## src/rtl/keypad_scanner.sv

```systemverilog
// 4x4 active-low keypad scanner with frame-based debounce and one-cycle key_valid pulse.
// Optional feature: define KEYPAD_NUMBER_EN to shift accepted digits into a 16-bit number.
module keypad_scanner #(
  parameter int unsigned SETTLE_CYCLES  = 1024,
  parameter int unsigned DEBOUNCE_SCANS = 4
) (
  input  logic        clk,
  input  logic        reset,
  output logic [3:0]  row,
  input  logic [3:0]  col,
  output logic [3:0]  key_code,
  output logic        key_valid,
  output logic        pressed,
  output logic [15:0] number
);

  localparam logic [2:0] StDrive0 = 3'd0;
  localparam logic [2:0] StDrive1 = 3'd1;
  localparam logic [2:0] StDrive2 = 3'd2;
  localparam logic [2:0] StDrive3 = 3'd3;
  localparam logic [2:0] StEval   = 3'd4;

  localparam logic [1:0] ClsNone   = 2'd0;
  localparam logic [1:0] ClsSingle = 2'd1;
  localparam logic [1:0] ClsMulti  = 2'd2;

  localparam logic [15:0] SlotLast  = 16'(SETTLE_CYCLES - 1);
  localparam logic [3:0]  StableMax = 4'(DEBOUNCE_SCANS);

  logic [3:0]  col_meta_q, col_sync_q;
  logic [2:0]  state_q, state_d;
  logic [15:0] slot_q, slot_d;
  logic [15:0] snap_q;
  logic [3:0]  row_q, row_d;
  logic [5:0]  last_cls_q, cls;
  logic [3:0]  stable_q, stable_d;
  logic [3:0]  key_code_q;
  logic        key_valid_q, pressed_q;
  logic [4:0]  zero_cnt;
  logic [3:0]  zero_idx;
  logic        is_eval, slot_done, reached, accept, rel_ok;

  assign is_eval   = (state_q == StEval);
  assign slot_done = (slot_q == SlotLast);

  always_comb begin
    state_d = state_q;
    slot_d  = slot_q;
    if (is_eval) begin
      state_d = StDrive0;
      slot_d  = '0;
    end else if (slot_done) begin
      slot_d  = '0;
      state_d = (state_q == StDrive3) ? StEval : state_q + 3'd1;
    end else begin
      slot_d = slot_q + 16'd1;
    end
  end

  // Row is registered from the next state so it changes on the same edge as the FSM.
  always_comb begin
    case (state_d)
      StDrive0: row_d = 4'b1110;
      StDrive1: row_d = 4'b1101;
      StDrive2: row_d = 4'b1011;
      StDrive3: row_d = 4'b0111;
      default:  row_d = 4'b1111;
    endcase
  end

  // Snapshot bit index equals the key code 4*r + c.
  always_comb begin
    zero_cnt = '0;
    zero_idx = '0;
    for (int i = 0; i < 16; i++) begin
      if (!snap_q[i]) begin
        zero_cnt = zero_cnt + 5'd1;
        zero_idx = 4'(i);
      end
    end
    if (zero_cnt == 5'd0)      cls = {ClsNone, 4'h0};
    else if (zero_cnt == 5'd1) cls = {ClsSingle, zero_idx};
    else                       cls = {ClsMulti, 4'h0};
  end

  always_comb begin
    if (cls == last_cls_q) begin
      stable_d = (stable_q >= StableMax) ? StableMax : stable_q + 4'd1;
    end else begin
      stable_d = 4'd1;
    end
    reached = (stable_d == StableMax);
    accept  = is_eval && (cls[5:4] == ClsSingle) && reached && !pressed_q;
    rel_ok  = is_eval && (cls[5:4] == ClsNone) && reached && pressed_q;
  end

  always_ff @(posedge clk) begin
    if (reset) begin
      col_meta_q  <= 4'hF;
      col_sync_q  <= 4'hF;
      state_q     <= StDrive0;
      slot_q      <= '0;
      row_q       <= 4'hF;
      snap_q      <= 16'hFFFF;
      last_cls_q  <= {ClsNone, 4'h0};
      stable_q    <= '0;
      key_code_q  <= '0;
      key_valid_q <= 1'b0;
      pressed_q   <= 1'b0;
    end else begin
      col_meta_q  <= col;
      col_sync_q  <= col_meta_q;
      state_q     <= state_d;
      slot_q      <= slot_d;
      row_q       <= row_d;
      key_valid_q <= accept;
      if (!is_eval && slot_done) snap_q[{state_q[1:0], 2'b00} +: 4] <= col_sync_q;
      if (is_eval) begin
        last_cls_q <= cls;
        stable_q   <= stable_d;
      end
      if (accept) begin
        key_code_q <= cls[3:0];
        pressed_q  <= 1'b1;
      end else if (rel_ok) begin
        pressed_q <= 1'b0;
      end
    end
  end

`ifdef KEYPAD_NUMBER_EN
  logic [15:0] number_q;

  always_ff @(posedge clk) begin
    if (reset)       number_q <= '0;
    else if (accept) number_q <= {number_q[11:0], cls[3:0]};
  end

  assign number = number_q;
`else
  assign number = 16'h0000;
`endif

  assign row       = row_q;
  assign key_code  = key_code_q;
  assign key_valid = key_valid_q;
  assign pressed   = pressed_q;

endmodule

```

## config.mk

```make
export PLATFORM = ihp-sg13g2
export DESIGN_NAME = keypad_scanner
export DESIGN_NICKNAME = d
export VERILOG_FILES = /design/src/rtl/keypad_scanner.sv
export SDC_FILE = /design/constraint.sdc
export NUM_CORES = 1
export LEC_CHECK = 0
export BUFFER_PORTS_ARGS = -buffer_cell sg13g2_buf_2
export CELL_PAD_IN_SITES_DETAIL_PLACEMENT = 1
export CELL_PAD_IN_SITES_GLOBAL_PLACEMENT = 2
export CORE_MARGIN = 30
export CORE_UTILIZATION = 35
export CTS_CLUSTER_SIZE = 4
export DETAILED_ROUTE_END_ITERATION = 10
export PLACE_DENSITY_LB_ADDON = 0.1
export SETUP_SLACK_MARGIN = 0.3
export SKIP_LAST_GASP = 1
export SYNTH_ARGS = -nofsm -noshare
export SYNTH_HDL_FRONTEND = slang
export SYNTH_SLANG_ARGS = --single-unit
```

## constraint.sdc

```tcl
create_clock -name clk -period 3 [get_ports clk]
set_input_delay 0.6 -clock clk [delete_from_list [all_inputs] [get_ports clk]]
set_output_delay 0.6 -clock clk [all_outputs]
set_load 0.05 [all_outputs]
```

==> impl_metrics.yaml, run 1 <==
timing:
  grt_setup_unrepaired: "true"
  max_freq_ghz: 0.3666
  finalMaxSlewViolations: 0
  post-route-period-util_pct: 90.93
  max-slew-margin-rel_pct: 88.60
  fin_crit_ns: 2.728
  setup_viol: 0
  final-hold-violation-count: 0
  tns_ns: 0
  clock_skew_ns: 0.005060
  worst-slew-pin-transition_ns: 0.2860
  drv_fanout: 1
clocking:
  cts.htree.levels: 4
  clock_sink_count: 62
  clk_pin_slew_ns: 0.03
  clk_path_buf_depth: 2
  clock_latency_ns: 0.29
  cts_root_buf: "buf_8"
  cts_buffers: 17
  cts_tree: "built"
pwr:
  pwr-share-seq_pct: 48.6
  fin_total_pwr_mw: 2.236
  power_density_mw_per_mm2: 258.7
  vdd_drop_max_mv: 2.059
  pwr-share-comb_pct: 2.2
  p_int_mw: 1.888
  p_sw_share_pct: 15.55
  p_sw_uw: 347.7
  pwr-share-clk_pct: 49.2
  p_leak_nw: 750.7
floorplanning:
  rows: 38
  fp.dieH_um: 205.8
  die_area_sq_mm: 0.04236
  io_pins: 32
  n_tap_cell: 0
  fp.dieW_um: 205.8
  core_sq_mm: 0.02089
  initial_utilization_pct: 35.62
synthesis:
  yosysWarnings: 1
  syn_inst: 503
  syn_area_sq_mm: 0.007441
  synth-seq-area-share_pct: 40.82
  ys_ff_latch: 62
  netlist-cell-type-count: 36
  avgSynthCellArea_sq_um: 14.79
setup_path:
  cp.required_ns: 3.18
  cp_slowest_stage_delay_ns: 0.21
  path_max_fanout: 5
  slowest_stage: "a221oi_1"
  crit_arrival_ns: 2.90
  worst-setup-path-type: "flop to flop"
  worst-path-buf-inv: 4
  worstPathCellList: "xor2_1 -> xor2_1 -> buf_2 -> xnor2_1 -> buf_2 -> buf_8 -> a22oi_1 -> a221oi_1 -> or3_1 -> a221oi_1 -> buf_2 -> nand3b_1 -> a221oi_1 -> and4_1 -> and3_2 -> mux2_1"
  start_kind: "flop"
  rrSetupSlack_ns: 0.27
  critPathTopFamily: "simple AND/OR/NAND/NOR gates"
  worstSetupEndpointType: "flop"
detailed_routing:
  drt_first_pass_iters: 4
  wl_per_cell_um: 24.37
  metal4_length_um: 130
  route.metal3.wl_mm: 6.171
  num_vias: 3431
  drc: 0
  wl_metal2_mm: 8.588
  initialDrtViolationCount: 150
  wl_mm: 14.89
  via_per_inst: 5.615
  ant_nets: 0
status:
  outcome: "complete, but fails checks"
  violations: "max-fanout violations"
min_path:
  hp-class: "flop to flop"
finish:
  nFillCells: 1521
  fin_nets: 617
  drive_gt1_share_pct: 9.820
  n_antenna_cell: 0
  final_common_cell: "nor2_1"
  final_cell_mix: "nor2_1 (66), tiehi (62), dfrbpq_1 (59), nand2_1 (44), buf_1 (40)"
  syn2layout_area_growth_pct: 16.19
global_route:
  grt_max_degree: 17
  grt-ovfl-total: 0
  grt_pass1_vias: 3683
  grt_use_total_pct: 4.868
  grt_first_pass_wirelength_mm: 23.72
  antenna_found_initial: 0
run:
  maxCapViolCount: 0
place:
  place.gp.congestion: 0.4869
  port_buffers: 15
  dp_hpwl_mm: 11.67
power by group through the flow:
stage,Combinational (mW),Sequential [mW],Clock [mW]
detailed placement,0.0475,1.09,0
CTS,0.0476,1.09,1.12
floorplan,0.0427,1.09,0
global placement,0.0471,1.09,0
finish,0.0502,1.09,1.10
global route,0.0565,1.09,1.16
flip-flops by register name, indices dropped and copies added, names as in the netlist:
register    cells
slot_q         16
snap_q         16
last_cls_q      6
col_meta_q      4
col_sync_q      4
key_code        4
row             4
stable_q        3
state_q         3
key_valid       1
pressed         1
through the flow:
| stage | std cells | util [%] | worst slack, ns | cell area, sq um | hold WS (ns) |
|---|---|---|---|---|---|
| after floorplan | 579 | - | 0.4425 | 7992 | 0.2665 |
| after global placement | 569 | 36.69 | 0.2050 | 7666 | 0.2691 |
| after detailed placement | 569 | 36.69 | 0.1158 | 7666 | 0.2752 |
| after CTS | 600 | 40.83 | 0.3157 | 8529 | 0.2775 |
| after global routing | 611 | 41.38 | 0.1345 | 8646 | 0.2973 |
| final | 611 | 41.38 | 0.2721 | 8646 | 0.2832 |
metal layers:
metal / share of wire [%] / GRT usage, % / up-vias
Metal4: 0.87 / 0.04157 / 0
Metal1: - / - / 1860
Metal2: 58 / 12.49 / 1537
Metal3: 41 / 7.480 / 34
Metal5: 0 / 0 / -
worst paths after layout:
check | from | end | cells past startpoint
max | snap_q[1] | key_code[0] | 16
min | col_meta_q[0] | col_sync_q[0] | 1
max reg2reg | snap_q[1] | key_code[0] | 16
min reg2reg | col_meta_q[0] | col_sync_q[0] | 1
cell families after synthesis:
kind of cell | synth area share [%]
AO/OA/AOI/OAI | 11.46
buffers and inverters | 10.53
AND/OR/NAND/NOR | 26.92
multiplexers | 3.048
flip-flops | 40.82
other | 0.1951
XOR/XNOR | 7.023
repair_timing:
action | 4_1_cts | 5_1_grt
setup buffers | 12 | 11
pin swaps | 8 | 10
setup endpoints to repair | 9 | 9
resized for setup | 4 | 10
hold buffers | 0 | 0
Yosys cell counts, drive strengths merged:
library cell  instances  area [sq um]
or2                  18         166.9
and4                  4         59.88
and3                  4         50.80
buf                  55         680.4
nand2                45         330.2
nor3                 13         117.9
or4                   2         29.03
nand3b                1         12.70
nand2b               10         90.72
o21ai                36         326.6
nor2b                 9         81.65
tiehi                 1         7.258
nor2                 66         479.0
nor4                  4         43.55
xnor2                24         348.4
or3                   2         25.40
xor2                 12         174.2
inv                  19         103.4
and2                 20         181.4
nand4                 4         43.55
tielo                 1         7.258
a221oi               12         174.2
mux2                 12         226.8
a21oi                22         199.6
a22oi                 7         75.94
nand3                32         290.3
dfrbpq               62          3037
a21o                  6         76.20
final cells by class:
type | count | area [sq um] | share of cell area (%)
clock buffers | 17 | 749.3 | 8.667
clock inverters | 2 | 10.89 | 0.1259
inverters | 19 | 103.4 | 1.196
multi-input cells | 365 | 3614 | 41.80
flip-flops and latches | 62 | 3043 | 35.19
tie cells | 78 | 566.1 | 6.548
repair buffers | 68 | 558.8 | 6.464
Power figures use the tool's default switching activity.
==> run 2: changes to the inputs <==
Settings changed: MAX_ROUTING_LAYER from default to Metal4.
Clock period 3 ns to 3.4 ns, I/O delays scaled along.
==> run 2 against run 1 <==
Compared with the run above:
- hold slack hardly changed
- the run still ends with max-fanout violations unresolved
- register-to-register slack improved by 0.26 ns
- final area shrank 2.6%
- final cell count shrank 4.1%
- clock-buffer cell count unchanged
- sequential power is 12% lower
- largest cell class unchanged
- core utilization is 1.1 points lower
- routed wire length down 3.8%
- clock power is 11% lower
- via count shrank 2.5%
- combinational power is 11% lower
==> impl_metrics.yaml, run 2 (same netlist as run 1, synthesis figures left out) <==
place:
  placed_area_sq_mm: 0.007630
  place.gp.congestion: 0.5962
  port_buffers: 15
  dp_hpwl_mm: 11.34
pwr:
  power_density_mw_per_mm2: 234.9
  p_leak_nw: 768.4
  vdd_drop_max_mv: 2.769
timing:
  drv_fanout: 1
  setup_viol: 0
  final-hold-violation-count: 0
  grt_setup_unrepaired: "false"
  tns_ns: 0
  worst-slew-pin-transition_ns: 0.3299
  fin_crit_ns: 2.869
  finalMaxSlewViolations: 0
  clock_skew_ns: 0.006535
  max-slew-margin-rel_pct: 86.84
  post-route-period-util_pct: 84.38
  max_freq_ghz: 0.3486
status:
  outcome: "complete, but fails checks"
  violations: "max-fanout violations"
detailed_routing:
  wl_per_cell_um: 24.43
  drc: 0
  via_per_inst: 5.706
  drt_first_pass_iters: 4
  wl_mm: 14.32
  ant_nets: 0
  num_vias: 3344
  initialDrtViolationCount: 161
setup_path:
  cp.required_ns: 3.58
  worstSetupEndpointType: "flop"
  start_kind: "flop"
  worstRegToRegCells: 15
  crit_arrival_ns: 3.05
  worst-setup-path-type: "flop to flop"
  path_max_fanout: 8
  rrSetupSlack_ns: 0.53
  reg2reg_to: "key_code[0]"
  r2r-start: "snap_q[1]"
min_path:
  min_from: "col_meta_q[0]"
  whs_endpoint: "col_sync_q[0]"
  whs_path_depth: 1
  hp-class: "flop to flop"
clocking:
  clk_pin_slew_ns: 0.03
  clk_path_buf_depth: 2
  clock_latency_ns: 0.30
  cts_root_buf: "buf_8"
  cts_tree: "built"
  cts.htree.levels: 4
  postCtsHoldBufs: 0
  clock_sink_count: 62
  cts_buffers: 17
floorplanning:
  core_sq_mm: 0.02089
  io_pins: 32
  fp.dieH_um: 205.8
  initial_utilization_pct: 35.62
  rows: 38
  die_area_sq_mm: 0.04236
  fp.dieW_um: 205.8
  n_tap_cell: 0
global_route:
  grt_use_total_pct: 6.533
  grt_max_degree: 17
  antenna_found_initial: 0
  grt-ovfl-total: 0
  grt_pass1_vias: 3670
  grt_first_pass_wirelength_mm: 22.95
finish:
  fin_nets: 592
  final_common_cell: "nor2_1"
  reg_top3: "slot_q (16), snap_q (16), last_cls_q (6)"
  multi_input_area_sq_mm: 0.003607
  stdcell_area_sq_mm: 0.008419
  nFillCells: 1491
  final_cell_mix: "nor2_1 (66), dfrbpq_1 (62), tiehi (62), nand2_1 (44), o21ai_1 (36)"
  seq_area_sq_mm: 0.003037
  n_antenna_cell: 0
  syn2layout_area_growth_pct: 13.14
  drive_gt1_share_pct: 7.850
run:
  maxCapViolCount: 0
## run 2: changes by cell type in the layout (fill, tap and decap cells not counted)
cell      change
nor3_1        +1
nor3_2        -1
buf_1        -15
buf_8         -1
buf_2         -9
dfrbpq_2      -3
dfrbpq_1      +3
## run 2: worst max path at each step
| stage | slack, ns | startpoint | endpoint | cells past startpoint |
|---|---|---|---|---|
| final | 0.53 | snap_q[1] | key_code[0] | 15 |
| after global routing | 0.30 | snap_q[1] | key_code[0] | 15 |
| after CTS | 0.34 | snap_q[1] | key_code[0] | 14 |
| after detailed placement | 0.34 | snap_q[1] | key_code[3] | 14 |
| after global placement | 0.46 | snap_q[1] | key_code[1] | 14 |
| after floorplan | 0.84 | snap_q[1] | key_code[1] | 17 |
## run 2: worst max-delay path: stages, from the launching register on
cell and delay (ns):
dfrbpq_1 0.25, xor2_1 0.18, xor2_1 0.16, buf_2 0.16, mux2_2 0.22, a21o_1 0.12, a221oi_1 0.17, nand3_1 0.16
a221oi_1 0.16, buf_2 0.12, buf_1 0.14, a21oi_1 0.12, nor3_1 0.12, and4_2 0.27, and3_2 0.21, mux2_1 0.17
## run 2: cell type report
type | count | area share [%]
Multi-Input combinational cell | 365 | 42.84
Inverter | 19 | 1.228
Clock buffer | 17 | 8.901
Tie cell | 78 | 6.724
Clock inverter | 2 | 0.1293
Timing Repair Buffer | 43 | 4.095
Sequential cell | 62 | 36.08
## run 2: metal layers
layer	wire [um]	GRT usage (%)	vias up
Metal5	0	-	-
Metal4	39	0.01039	0
Metal3	6019	7.219	14
Metal2	8258	12.18	1527
Metal1	-	-	1803
## run 2: through the flow
stage | setup slack (ns) | power [mW] | util (%) | hold slack, ns | std cells
6_report | 0.5310 | 1.978 | 40.30 | 0.2830 | 586
5_1_grt | 0.3037 | 2.032 | 40.30 | 0.2961 | 586
4_1_cts | 0.3369 | 1.991 | 40.16 | 0.2864 | 583
3_5_place_dp | 0.3447 | 1.008 | 36.52 | 0.2762 | 564
3_3_place_gp | 0.4553 | 1.007 | 36.52 | 0.2713 | 564
2_1_floorplan | 0.8425 | 1.003 | - | 0.2665 | 579
## run 2: where the power goes
part | switching, mW | internal (mW)
sequential | 0.00365 | 0.955
combinational | 0.0381 | 0.00644
clock | 0.270 | 0.704
## run 2: timing repair
item,4_1_cts,5_1_grt
resized for setup,0,3
endpoints found under the hold margin,0,0
endpoints found under the setup margin,0,6
setup buffers,0,3
==> run 3: changes to the inputs <==
Settings changed: ABC_AREA from default to 1.
Clock period 3.4 ns to 2.9 ns, I/O delays scaled along.
==> run 3 against run 2 <==
Compared with the run above:
- the flow finishes with violations (max-fanout violations, negative setup slack)
- clock skew fell by 0.0011 ns
- flip-flop and latch count is the same
- sequential share of layout area grew 1.3 points
- global-route usage increased by 0.25 points
- clock power down 26%
- core utilization increased by 5.7 points
- hold slack got worse by 0.017 ns
- area after synthesis shrank 16%
- via count down 1.3%
- synthesized cell count down 9.9%
- critical endpoint is now snap_q[1]
==> impl_metrics.yaml, run 3 <==
setup_path:
  slowest_stage: "dfrbpq_2"
  path_max_fanout: 3
  crit_arrival_ns: 3.48
  start_kind: "flop"
  crit_top_cell: "buf_1"
  worst-setup-path-type: "flop to flop"
  cp.required_ns: 3.11
  cp_slowest_stage_delay_ns: 0.21
  worstSetupEndpointType: "flop"
timing:
  post-route-period-util_pct: 112.9
  setup_slack_ns: -0.3727
  fin_crit_ns: 3.273
  final-hold-violation-count: 0
  tns_ns: -2.353
  max-slew-margin-rel_pct: 87.31
  drv_fanout: 1
  finalMaxSlewViolations: 0
  grt_setup_unrepaired: "true"
  setup_viol: 10
  max_freq_ghz: 0.3056
  worst-slew-pin-transition_ns: 0.3183
  clock_skew_ns: 0.005466
  worst_hold_slack_ns: 0.2656
synthesis:
  syn_inst: 453
  netlist-cell-type-count: 24
  yosys.area_share.simple_pct: 29.91
  syn_area_sq_mm: 0.006285
  synth_top_cell_by_area: "dfrbpq_1"
  synth-seq-area-share_pct: 48.33
  yosysWarnings: 1
  synthMuxAreaShare_pct: 0
  ys_top_cells_by_count: "dfrbpq_1 (62), nand2_1 (60), inv_1 (55), nand3_1 (46), nor2_1 (45)"
  synth_compound_area_share_pct: 11.35
  yosysMostFrequentCell: "dfrbpq_1"
  ys_ff_latch: 62
  synth_comb_area_leader: "simple AND/OR/NAND/NOR gates"
  synthXorXnorAreaFrac_pct: 2.540
  synth-main-ff-cell: "dfrbpq_1"
  avgSynthCellArea_sq_um: 13.87
  yosys.area.top_type_share_pct: 48.33
  ys_top_cells_by_area: "dfrbpq_1 (48%), nand2_1 (6.9%), nand3_1 (6.6%)"
detailed_routing:
  wl_per_cell_um: 20.17
  ant_nets: 0
  wl_mm: 12.99
  drc: 0
  num_vias: 3300
  via_per_inst: 5.124
  drt_first_pass_iters: 4
  initialDrtViolationCount: 88
floorplanning:
  die_area_sq_mm: 0.03764
  io_pins: 32
  fp.dieH_um: 194.0
  n_tap_cell: 0
  core_sq_mm: 0.01765
  fp.dieW_um: 194.0
  initial_utilization_pct: 35.60
  rows: 35
pwr:
  pwr-share-seq_pct: 59.0
  pwr-share-clk_pct: 38.2
  p_sw_uw: 305.2
  pwr-share-comb_pct: 2.8
  p_sw_share_pct: 16.07
  vdd_drop_max_mv: 6.476
  p_leak_nw: 565.4
  fin_total_pwr_mw: 1.899
  power_density_mw_per_mm2: 233.7
  p_int_mw: 1.593
finish:
  syn2layout_area_growth_pct: 29.30
  final_cell_mix: "buf_1 (86), tiehi (62), dfrbpq_1 (60), inv_1 (56)"
  nFillCells: 1314
  stdcell_area_sq_mm: 0.008127
  reg_top3: "slot_q (16), snap_q (16), last_cls_q (6)"
  layout.cells.non_filler: 644
  final_common_cell: "buf_1"
  drive_gt1_share_pct: 14.91
  n_antenna_cell: 0
  fin_nets: 637
clocking:
  clk_path_buf_depth: 2
  postCtsHoldBufs: 0
  cts_root_buf: "buf_4"
  cts_buffers: 17
  clock_latency_ns: 0.33
  clk_pin_slew_ns: 0.03
  clock_sink_count: 62
  cts_tree: "built"
  cts.htree.levels: 4
place:
  placedCellCount: 554
  place.gp.congestion: 0.6265
  placed_area_sq_mm: 0.007054
  port_buffers: 15
  dp_hpwl_mm: 9.391
global_route:
  grt_max_degree: 17
  grt_first_pass_wirelength_mm: 20.76
  grt_use_total_pct: 6.782
  grt-ovfl-total: 0
  antenna_found_initial: 0
  grt_pass1_vias: 3477
min_path:
  hp-class: "flop to flop"
status:
  outcome: "complete, but fails checks"
  violations: "max-fanout violations, negative setup slack"
run:
  maxCapViolCount: 0
-- run 3: changes by cell type after synthesis, sizes merged, moves of 7 or more --
cell    change
mux2       -12
a22oi       -7
xor2        -8
a221oi     -10
a21oi      +17
buf        -33
nor2       -18
and2       -17
or2        -18
inv        +39
nand3      +14
nand2      +26
xnor2      -17
-- run 3: cell type report --
class	count	area [sq um]	area share [%]
repair buffers	105	854.6	10.52
flip-flops and latches	62	3041	37.42
clock buffers	30	486.3	5.983
tie cells	78	566.1	6.966
inverters	58	323.0	3.974
clock inverters	2	10.89	0.1340
multi-input cells	309	2845	35.01
-- run 3: final timing paths --
path	slack (ns)	cells past startpoint	endpoint	start
worst max-delay path	-0.37	45	snap_q[1]	snap_q[1]
worst min-delay path	0.27	1	col_sync_q[3]	col_meta_q[3]
worst max register to register	-0.37	45	snap_q[1]	snap_q[1]
worst min register to register	0.27	1	col_sync_q[3]	col_meta_q[3]
-- run 3: power groups by stage --
stage          clock, mW  sequential [mW]  combinational, mW
2_1_floorplan          0             1.13             0.0464
3_3_place_gp           0             1.13             0.0513
3_5_place_dp           0             1.13             0.0515
4_1_cts            0.747             1.12             0.0517
5_1_grt            0.788             1.12             0.0611
6_report           0.725             1.12             0.0540
-- run 3: logic make-up (layout without fill, tap and decap cells) --
family / count (synthesis) / after routing
DFF: 62 / 62
and+or+nand+nor: 223 / 223
AOI/OAI and AO/OA: 75 / 75
other: 2 / 78
buffers and inverters: 80 / 195
xor gates and xnor gates: 11 / 11
-- run 3: metal layers --
metal   global-route usage (%)  up-vias  wire length [um]
Metal3                   7.419       65              5334
Metal2                   12.61     1423              7291
Metal5                       -        -                 0
Metal1                       -     1812                 -
Metal4                  0.1325        0               361
-- run 3: worst max-delay path: cells and delay by family (launching register included) --
kind	cells	cell delay (ns)
AOI/OAI and AO/OA	1	0.07
buffers and inverters	44	2.83
DFF	1	0.21
-- run 3: repair_timing --
action,4_1_cts,5_1_grt
gates cloned,0,0
pin swaps,28,17
setup buffers,53,5
setup endpoints to repair,13,16
gates resized for setup,21,18
-- run 3: metrics by stage --
stage	utilization, %	setup WS, ns
after floorplan	-	0.1906
after global placement	39.96	-0.04266
after detailed placement	39.96	-0.1417
after CTS	45.41	-0.04485
after global routing	46.03	-0.6146
final	46.03	-0.3727
